## src/rtl/clock_pkg.sv

```systemverilog
// Purpose: shared speed encodings, FSM states and ce slot definitions for the CPU clock scheduler.
// Latency: functions only. They are evaluated combinationally by whichever module calls them.
// Backpressure: none; this package holds declarations only.
package clock_pkg;

    // Requested and applied CPU speed. The reserved code is folded onto 3.5 MHz on entry.
    typedef enum logic [1:0] {
        SPD_3M5  = 2'b00,
        SPD_7M   = 2'b01,
        SPD_14M  = 2'b10,
        SPD_RSVD = 2'b11
    } speed_t;

    // RUN: CPU enables follow the slot pattern. HOLD: CPU clock frozen by contention.
    typedef enum logic {
        ST_RUN  = 1'b0,
        ST_HOLD = 1'b1
    } sched_state_t;

    // Default for the maximum number of consecutive suppressed ce_p slots.
    localparam int HOLD_MAX_DEFAULT = 7;

    // The phase counter spans one 3.5 MHz CPU period of the 28 MHz master clock.
    localparam int                PH_W    = 3;
    localparam logic [PH_W-1:0]   PH_LAST = 3'd7;

    // Slot flags for a single phase.
    typedef struct packed {
        logic p;    // CPU rising-edge slot
        logic n;    // CPU falling-edge slot
        logic ula;  // 7 MHz pixel slot
    } ce_slots_t;

    // Map a raw speed request onto a supported speed. The reserved code runs at 3.5 MHz.
    function automatic speed_t speed_sanitize(input logic [1:0] raw);
        speed_t result;
        case (raw)
            2'b01:   result = SPD_7M;
            2'b10:   result = SPD_14M;
            default: result = SPD_3M5;
        endcase
        return result;
    endfunction

    // ce_p slots: all of them fall on odd phases and phase 7 belongs to every speed.
    // Because speed only switches at the 7 -> 0 boundary, two rising edges can never
    // end up closer than 2 cycles apart.
    function automatic logic slot_p(input logic [PH_W-1:0] ph, input speed_t spd);
        logic result;
        case (spd)
            SPD_7M:  result = (ph[1:0] == 2'b11);
            SPD_14M: result = ph[0];
            default: result = (ph == 3'd7);
        endcase
        return result;
    endfunction

    // ce_n slots sit halfway between the ce_p slots of the same speed.
    function automatic logic slot_n(input logic [PH_W-1:0] ph, input speed_t spd);
        logic result;
        case (spd)
            SPD_7M:  result = (ph[1:0] == 2'b01);
            SPD_14M: result = ~ph[0];
            default: result = (ph == 3'd3);
        endcase
        return result;
    endfunction

    // The pixel enable does not depend on CPU speed.
    function automatic logic slot_ula(input logic [PH_W-1:0] ph);
        return (ph[1:0] == 2'b11);
    endfunction

endpackage

```

## src/rtl/ce_decode.sv

```systemverilog
// Purpose: decode phase + applied speed into ce_p / ce_n / ce_ula slot flags.
// Latency: purely combinational, zero cycles.
// Backpressure: none. The caller gates the flags with the hold state.
// Ports: ph    - phase that the flags refer to
//        speed - speed in force during that phase
//        slots - {p, n, ula} slot flags
module ce_decode
    import clock_pkg::*;
(
    input  logic [PH_W-1:0] ph,
    input  speed_t          speed,
    output ce_slots_t       slots
);

    always_comb begin
        slots     = '0;
        slots.p   = slot_p(ph, speed);
        slots.n   = slot_n(ph, speed);
        slots.ula = slot_ula(ph);
    end

endmodule

```

## src/rtl/cpu_clock_sched.sv

```systemverilog
// Purpose: generate CPU/ULA clock enables from the 28 MHz master clock, with contention hold.
// Latency: every output is registered. Inputs sampled at an edge affect the outputs of the next cycle.
// Backpressure: contend&vfetch holds ce_p/ce_n for at most HOLD_MAX slots, then the clock is forced through.
// Ports: clock, reset (sync, active high); speed request; contend/vfetch contention inputs;
//        ce_p/ce_n CPU edge enables; ce_ula pixel enable; speed_cur applied speed; stalled flag.
module cpu_clock_sched
    import clock_pkg::*;
#(
    parameter int HOLD_MAX = HOLD_MAX_DEFAULT
)(
    input  logic       clock,
    input  logic       reset,
    input  logic [1:0] speed,
    input  logic       contend,
    input  logic       vfetch,
    output logic       ce_p,
    output logic       ce_n,
    output logic       ce_ula,
    output logic [1:0] speed_cur,
    output logic       stalled
);

    localparam int              CNT_W     = (HOLD_MAX < 1) ? 1 : $clog2(HOLD_MAX + 1);
    localparam logic [CNT_W-1:0] CNT_LIMIT = CNT_W'(HOLD_MAX);

    logic [PH_W-1:0]  ph;
    logic [PH_W-1:0]  ph_next;
    sched_state_t     state;
    sched_state_t     state_next;
    logic [CNT_W-1:0] hold_cnt;
    logic [CNT_W-1:0] hold_cnt_next;
    speed_t           pending;
    speed_t           cur_spd;
    speed_t           speed_applied;
    logic             speed_commit;
    logic             contended;
    logic             ce_p_next;
    logic             ce_n_next;
    ce_slots_t        slots;

    // Outputs are registered. The decode therefore looks one cycle ahead: it uses
    // the phase and the speed that will hold in the cycle where the pulse appears.
    assign ph_next = ph + 1'b1;

    // The speed switch happens at the edge that ends a phase-7 cycle spent in RUN.
    // If the CPU is held at phase 7, the switch waits for a later phase 7 in RUN,
    // so the slot pattern never changes while the CPU clock is frozen.
    assign speed_commit  = (ph == PH_LAST) && (state == ST_RUN);
    assign speed_applied = speed_commit ? pending : cur_spd;

    // Contention is sampled at the edge that ends the cycle before a ce_p slot.
    // That is exactly when slots.p (the look-ahead flag) is high.
    assign contended = contend & vfetch;

    assign speed_cur = cur_spd;

    ce_decode u_decode (
        .ph    (ph_next),
        .speed (speed_applied),
        .slots (slots)
    );

    // State register and hold counter.
    always_ff @(posedge clock) begin
        if (reset) begin
            state    <= ST_RUN;
            hold_cnt <= '0;
        end else begin
            state    <= state_next;
            hold_cnt <= hold_cnt_next;
        end
    end

    // Next-state and next-enable logic. hold_cnt counts suppressed ce_p slots
    // in a row. When it reaches the limit, the next slot is released even if
    // contention is still present.
    always_comb begin
        state_next    = state;
        hold_cnt_next = hold_cnt;
        ce_p_next     = 1'b0;
        ce_n_next     = 1'b0;
        case (state)
            ST_RUN: begin
                ce_n_next = slots.n;
                if (slots.p) begin
                    if (contended && (hold_cnt != CNT_LIMIT)) begin
                        state_next    = ST_HOLD;
                        hold_cnt_next = hold_cnt + 1'b1;
                    end else begin
                        ce_p_next     = 1'b1;
                        hold_cnt_next = '0;
                    end
                end
            end
            ST_HOLD: begin
                // ce_n stays frozen along with ce_p while the CPU is held.
                if (slots.p) begin
                    if (contended && (hold_cnt != CNT_LIMIT)) begin
                        hold_cnt_next = hold_cnt + 1'b1;
                    end else begin
                        state_next    = ST_RUN;
                        ce_p_next     = 1'b1;
                        hold_cnt_next = '0;
                    end
                end
            end
            default: begin
                state_next    = ST_RUN;
                hold_cnt_next = '0;
            end
        endcase
    end

    // Phase, speed and output registers.
    always_ff @(posedge clock) begin
        if (reset) begin
            ph      <= '0;
            pending <= SPD_3M5;
            cur_spd <= SPD_3M5;
            ce_p    <= 1'b0;
            ce_n    <= 1'b0;
            ce_ula  <= 1'b0;
            stalled <= 1'b0;
        end else begin
            ph      <= ph_next;
            pending <= speed_sanitize(speed);
            if (speed_commit) begin
                cur_spd <= pending;
            end
            ce_p    <= ce_p_next;
            ce_n    <= ce_n_next;
            ce_ula  <= slots.ula;
            // stalled covers the first suppressed slot through the cycle before
            // the releasing ce_p. That window matches the HOLD state one cycle ahead.
            stalled <= (state_next == ST_HOLD);
        end
    end

endmodule

```

## config.mk

```make
export PLATFORM = ihp-sg13g2
export DESIGN_NAME = cpu_clock_sched
export DESIGN_NICKNAME = d
export VERILOG_FILES = /design/src/rtl/clock_pkg.sv /design/src/rtl/ce_decode.sv /design/src/rtl/cpu_clock_sched.sv
export SDC_FILE = /design/constraint.sdc
export NUM_CORES = 1
export LEC_CHECK = 0
export ABC_AREA = 1
export BUFFER_PORTS_ARGS = -buffer_cell sg13g2_buf_2
export CAP_MARGIN = 30
export CORE_AREA = 20 20 83 86
export CTS_BUF_LIST = sg13g2_buf_16
export DETAILED_ROUTE_END_ITERATION = 8
export DIE_AREA = 0 0 103 106
export SLEW_MARGIN = 10
export SYNTH_ARGS = -nofsm -noshare
export SYNTH_HDL_FRONTEND = slang
export SYNTH_HIERARCHICAL = 1
export SYNTH_SLANG_ARGS = --single-unit
```

## constraint.sdc

```tcl
create_clock -name clock -period 1.5 [get_ports clock]
set_input_delay 0.225 -clock clock [delete_from_list [all_inputs] [get_ports clock]]
set_output_delay 0.225 -clock clock [all_outputs]
set_load 0.005 [all_outputs]
```

# After elaboration in Yosys (flattened, before gate mapping)
# Index checks and enable logic that the tools add are counted.
dict set report op_classes {
  add_sub_neg 2
  n_eq_ne 10
  muxes 11
  bitwise 4
  reduce_logical 4
}
# operator n
set ops {}
lappend ops {{$add A3 B1 Y3 const B} 2}
lappend ops {{$eq A2 B1 Y1 const B} 3}
lappend ops {{$eq A2 B2 Y1 const B} 3}
lappend ops {{$eq A3 B3 Y1 const B} 2}
lappend ops {{$mux W3} 2}
lappend ops {{$pmux W1 S2} 3}
lappend ops {{$mux W1} 4}
lappend ops {{$pmux W2 S2} 1}
lappend ops {{$reduce_or A2 Y1} 2}
lappend ops {{$eq A3 B2 Y1 const B} 1}
lappend ops {{$ne A3 B3 Y1 const B} 1}
lappend ops {{$not A1 Y1} 3}
lappend ops {{$logic_and A1 B1 Y1} 2}
lappend ops {{$mux W2} 1}
lappend ops {{$and A1 B1 Y1} 1}
dict set report totals {
  ff_bits 14
  inputBits 6
  out_inout_bits 6
  wordCells 39
}

# Depth between registers and ports, before layout
dict set report depth {
  ltp_word 7
  ltp_mapped 13
  depth_no_buf 13
}

# Hierarchy
# The synthesis kept the hierarchy.
# mod n_inst cells_per_inst area_each_um2
set modules_own_cells {}
lappend modules_own_cells {cpu_clock_sched 1 64 1123.1}
lappend modules_own_cells {ce_decode 1 16 127.0}

# Worst setup path after synthesis
# No wires, ideal clock.
dict set report synth_path {
  kind {register to register}
  start {register ph[0]}
  end {register hold_cnt[1]}
  setup_time_ps 124
  arrival_time_ps 1131
  required_time_ps 1376
  path_slack_ps 245
  stages_incl_launch_ff 13
  path_buffers 0
  path_cell_list {dfrbpq_1 -> nand2_2 -> nor2_1 -> nand2b_2 -> nand2_1 -> nand2_1 -> inv_2 -> a21oi_1 -> o21ai_1 -> nand2_1 -> inv_1 -> o21ai_1 -> a21oi_1}
}
# item line
set synth_lines {}
lappend synth_lines {{start: declaration} cpu_clock_sched.sv:26} ;# logic [PH_W-1:0] ph;
lappend synth_lines {{start signal: assignment} cpu_clock_sched.sv:125} ;# ph <= ph_next;
lappend synth_lines {{end signal: assignment} cpu_clock_sched.sv:70} ;# hold_cnt <= hold_cnt_next;
lappend synth_lines {{end: declaration} cpu_clock_sched.sv:30} ;# logic [CNT_W-1:0] hold_cnt;

==> results.sh <==
export IMPL_rsz0062_at_grt="no"
export IMPL_status="finished clean"
export IMPL_die_h_um=106
export IMPL_rrSetupSlack_ns=0.20
export IMPL_areaGrowthSynthToFinish_pct=29.2
export IMPL_required_ns=1.50
export IMPL_rows=16
export IMPL_worstPathArrival_ns=1.30
export IMPL_metal2_length_um=1240
export IMPL_startpoint_type="register"
export IMPL_tightestPinTransition_ns=0.189
export IMPL_skew_ns=0.000257
export IMPL_die_w_um=103
export IMPL_hold_path_class="input pin to register"
export IMPL_hold_ws_ns=0.227
export IMPL_cpMaxStageDelayCell="dfrbpq_1"
export IMPL_ant_nets=0
export IMPL_ff2ff_path_depth=13
export IMPL_cts_buffers=3
export IMPL_overflow=0
export IMPL_initial_core_util_pct=33.1
export IMPL_p_leak_nw=140
export IMPL_synth_area_um2=1250
export IMPL_grt_pass1_vias=550
export IMPL_cp_cell_sequence="nand2_2 -> nor2_2 -> nand2b_2 -> nand2_1 -> nand2_2 -> inv_2 -> a21oi_1 -> o21ai_1 -> buf_2 -> nand2_1 -> inv_1 -> o21ai_1 -> a21oi_1"
export IMPL_route_metal3_wl_um=778
export IMPL_clockBufferDepth=2
export IMPL_drt_total_wl_um=2030
export IMPL_final_period_utilization_pct=86.8
export IMPL_syn_area_per_cell_um2=15.6
export IMPL_htree_num_levels=1
export IMPL_fin_cells=111
export IMPL_place_ws_ns=0.104
export IMPL_drv_fanout=0
export IMPL_vias=516
export IMPL_slew_violations=0
export IMPL_root_buffer="buf_16"
export IMPL_fin_total_pwr_mw=0.968
export IMPL_fin_tns_setup_ns=0
export IMPL_hold_path_end="pending[1]"
export IMPL_place_hpwl_um=1610
export IMPL_critPathKind="register to register"
export IMPL_yosysWarnings=4
export IMPL_power_density_nw_per_um2=600
export IMPL_post_route_min_period_ns=1.30
export IMPL_antenna_found_initial=0
export IMPL_final_nets=119
export IMPL_cpPeakStageDelay_ns=0.21
export IMPL_r2r_end="hold_cnt[1]"
export IMPL_io_pins=12
export IMPL_grt_max_degree=9
export IMPL_place_congestion=0.487
export IMPL_end_kind="register"
export IMPL_cts_hold_buf=0
export IMPL_drt_pass1_iterations=4
export IMPL_drt_iter0_markers=42
export IMPL_relSlewSlack_pct=92.4
export IMPL_n_antenna_cell=0
export IMPL_yosysUniqueCellTypes=20
export IMPL_worstHoldStart="speed[0]"
export IMPL_fp_dieArea_um2=10900
export IMPL_hold_depth=2
export IMPL_drc=0
export IMPL_grt_util_all_layers_pct=3.02
export IMPL_numPortBuffers=11
export IMPL_tap_cells=0
export IMPL_synthCells=80
export IMPL_setup_viol=0
export IMPL_dp_cells=105
export IMPL_final_cell_mix="nand2_1, dfrbpq_1, tiehi, buf_2, inv_1"
export IMPL_highest_layer="Metal4"
export IMPL_fin_ws_ns=0.198
export IMPL_reg2reg_from="ph[0]"
export IMPL_ir_worst_vdd_uv=1700
export IMPL_max_freq_mhz=768
export IMPL_clkTransAtPathRegs_ns=0.02
export IMPL_synth_seq_area_share_pct=54.9
export IMPL_viasPerCell=4.65
export IMPL_drv_cap=0
export IMPL_cts_sinks=14
export IMPL_finalHoldViolations=0
export IMPL_synth_seq_cells=14
export IMPL_grt_pass1_wl_um=3400
export IMPL_core_region_area_um2=3770
export IMPL_cts_tree="done"
export IMPL_crit_fanout=7
export IMPL_drive_gt1_share_pct=24.3
export IMPL_insertion_delay_ns=0.12
export IMPL_wl_metal4_um=8
export IMPL_layout_commonest_cell="nand2_1"
export IMPL_wl_per_cell_um=18.3
metal layers:
| layer | vias to the layer above | track usage (%) |
|---|---|---|
| Metal5 | - | 0 |
| Metal4 | 0 | 0 |
| Metal3 | 2 | 4.18 |
| Metal2 | 203 | 8.60 |
| Metal1 | 311 | - |
worst max path at each step:
| stage | from | to | slack, ns |
|---|---|---|---|
| final | ph[0] | hold_cnt[1] | 0.20 |
| after global routing | ph[0] | hold_cnt[2] | 0.03 |
| after CTS | ph[0] | hold_cnt[1] | 0.07 |
| after detailed placement | ph[0] | hold_cnt[1] | 0.10 |
| after global placement | ph[0] | hold_cnt[1] | 0.18 |
| after floorplan | ph[0] | hold_cnt[1] | 0.25 |
area by class of cell:
class / instances / area (um^2)
timing repair buffer: 16 / 138
tie: 14 / 102
inverter: 13 / 74.4
fill: 249 / 2160
multi-input combinational: 51 / 479
sequential: 14 / 686
clock buffer: 3 / 136
synth_stat cells:
cell       n  area share, %
buf_4      1            1.2
and2_1     1           0.73
xnor2_1    1            1.2
nand2b_2   1            1.2
nor2b_1    2            1.5
dfrbpq_1  14             55
a21oi_2    2            2.3
inv_1     11            4.8
nand3b_1   1            1.0
nor3_2     1            1.3
tiehi      1           0.58
nand2_2    3            2.6
nand2_1   17            9.9
inv_2      2            1.2
a21oi_1    4            2.9
o21ai_1    4            2.9
nand3_1    3            2.2
and3_1     2            2.0
nor3_1     4            2.9
nor2_1     5            2.9
state kept, by name (all words and copies together), names as in the netlist:
signal and cells:
ce_n 1, ce_p 1, ce_ula 1, hold_cnt 3
pending 2, ph 3, speed_cur 2, stalled 1
timing repair:
item                                    4_1_cts  5_1_grt
setup buffers                                 0        3
endpoints found under the setup margin        0        5
gates resized for setup                       0        4
hold endpoints to repair                      0        0
cells by family after synthesis:
family / Yosys count / share of synthesized area, %
flops: 14 / 54.9
buf+inv: 14 / 7.11
xor+xnor: 1 / 1.16
compound gates: 10 / 8.13
simple gates: 40 / 28.2
other cells: 1 / 0.581
worst max-delay path: cells and delay by family, from the launching register on:
family	cells	cell delay [ns]
and+or+nand+nor	6	0.43
AOI/OAI and AO/OA	4	0.30
buffers and inverters	3	0.23
DFF	1	0.21
where the power goes:
group / internal [mW] / total [mW] / switching [mW]
sequential: 0.523 / 0.528 / 0.00541
combinational: 0.0195 / 0.0472 / 0.0276
clock: 0.291 / 0.393 / 0.101
total: 0.834 / 0.968 / 0.134
stage by stage:
stage / instance area (um^2) / util, %
after floorplan: 1340 / -
after global placement: 1440 / 38.3
after detailed placement: 1440 / 38.3
after CTS: 1580 / 41.9
after global routing: 1610 / 42.8
final: 1610 / 42.8
No activity file was read; power rests on OpenSTA's default activity.
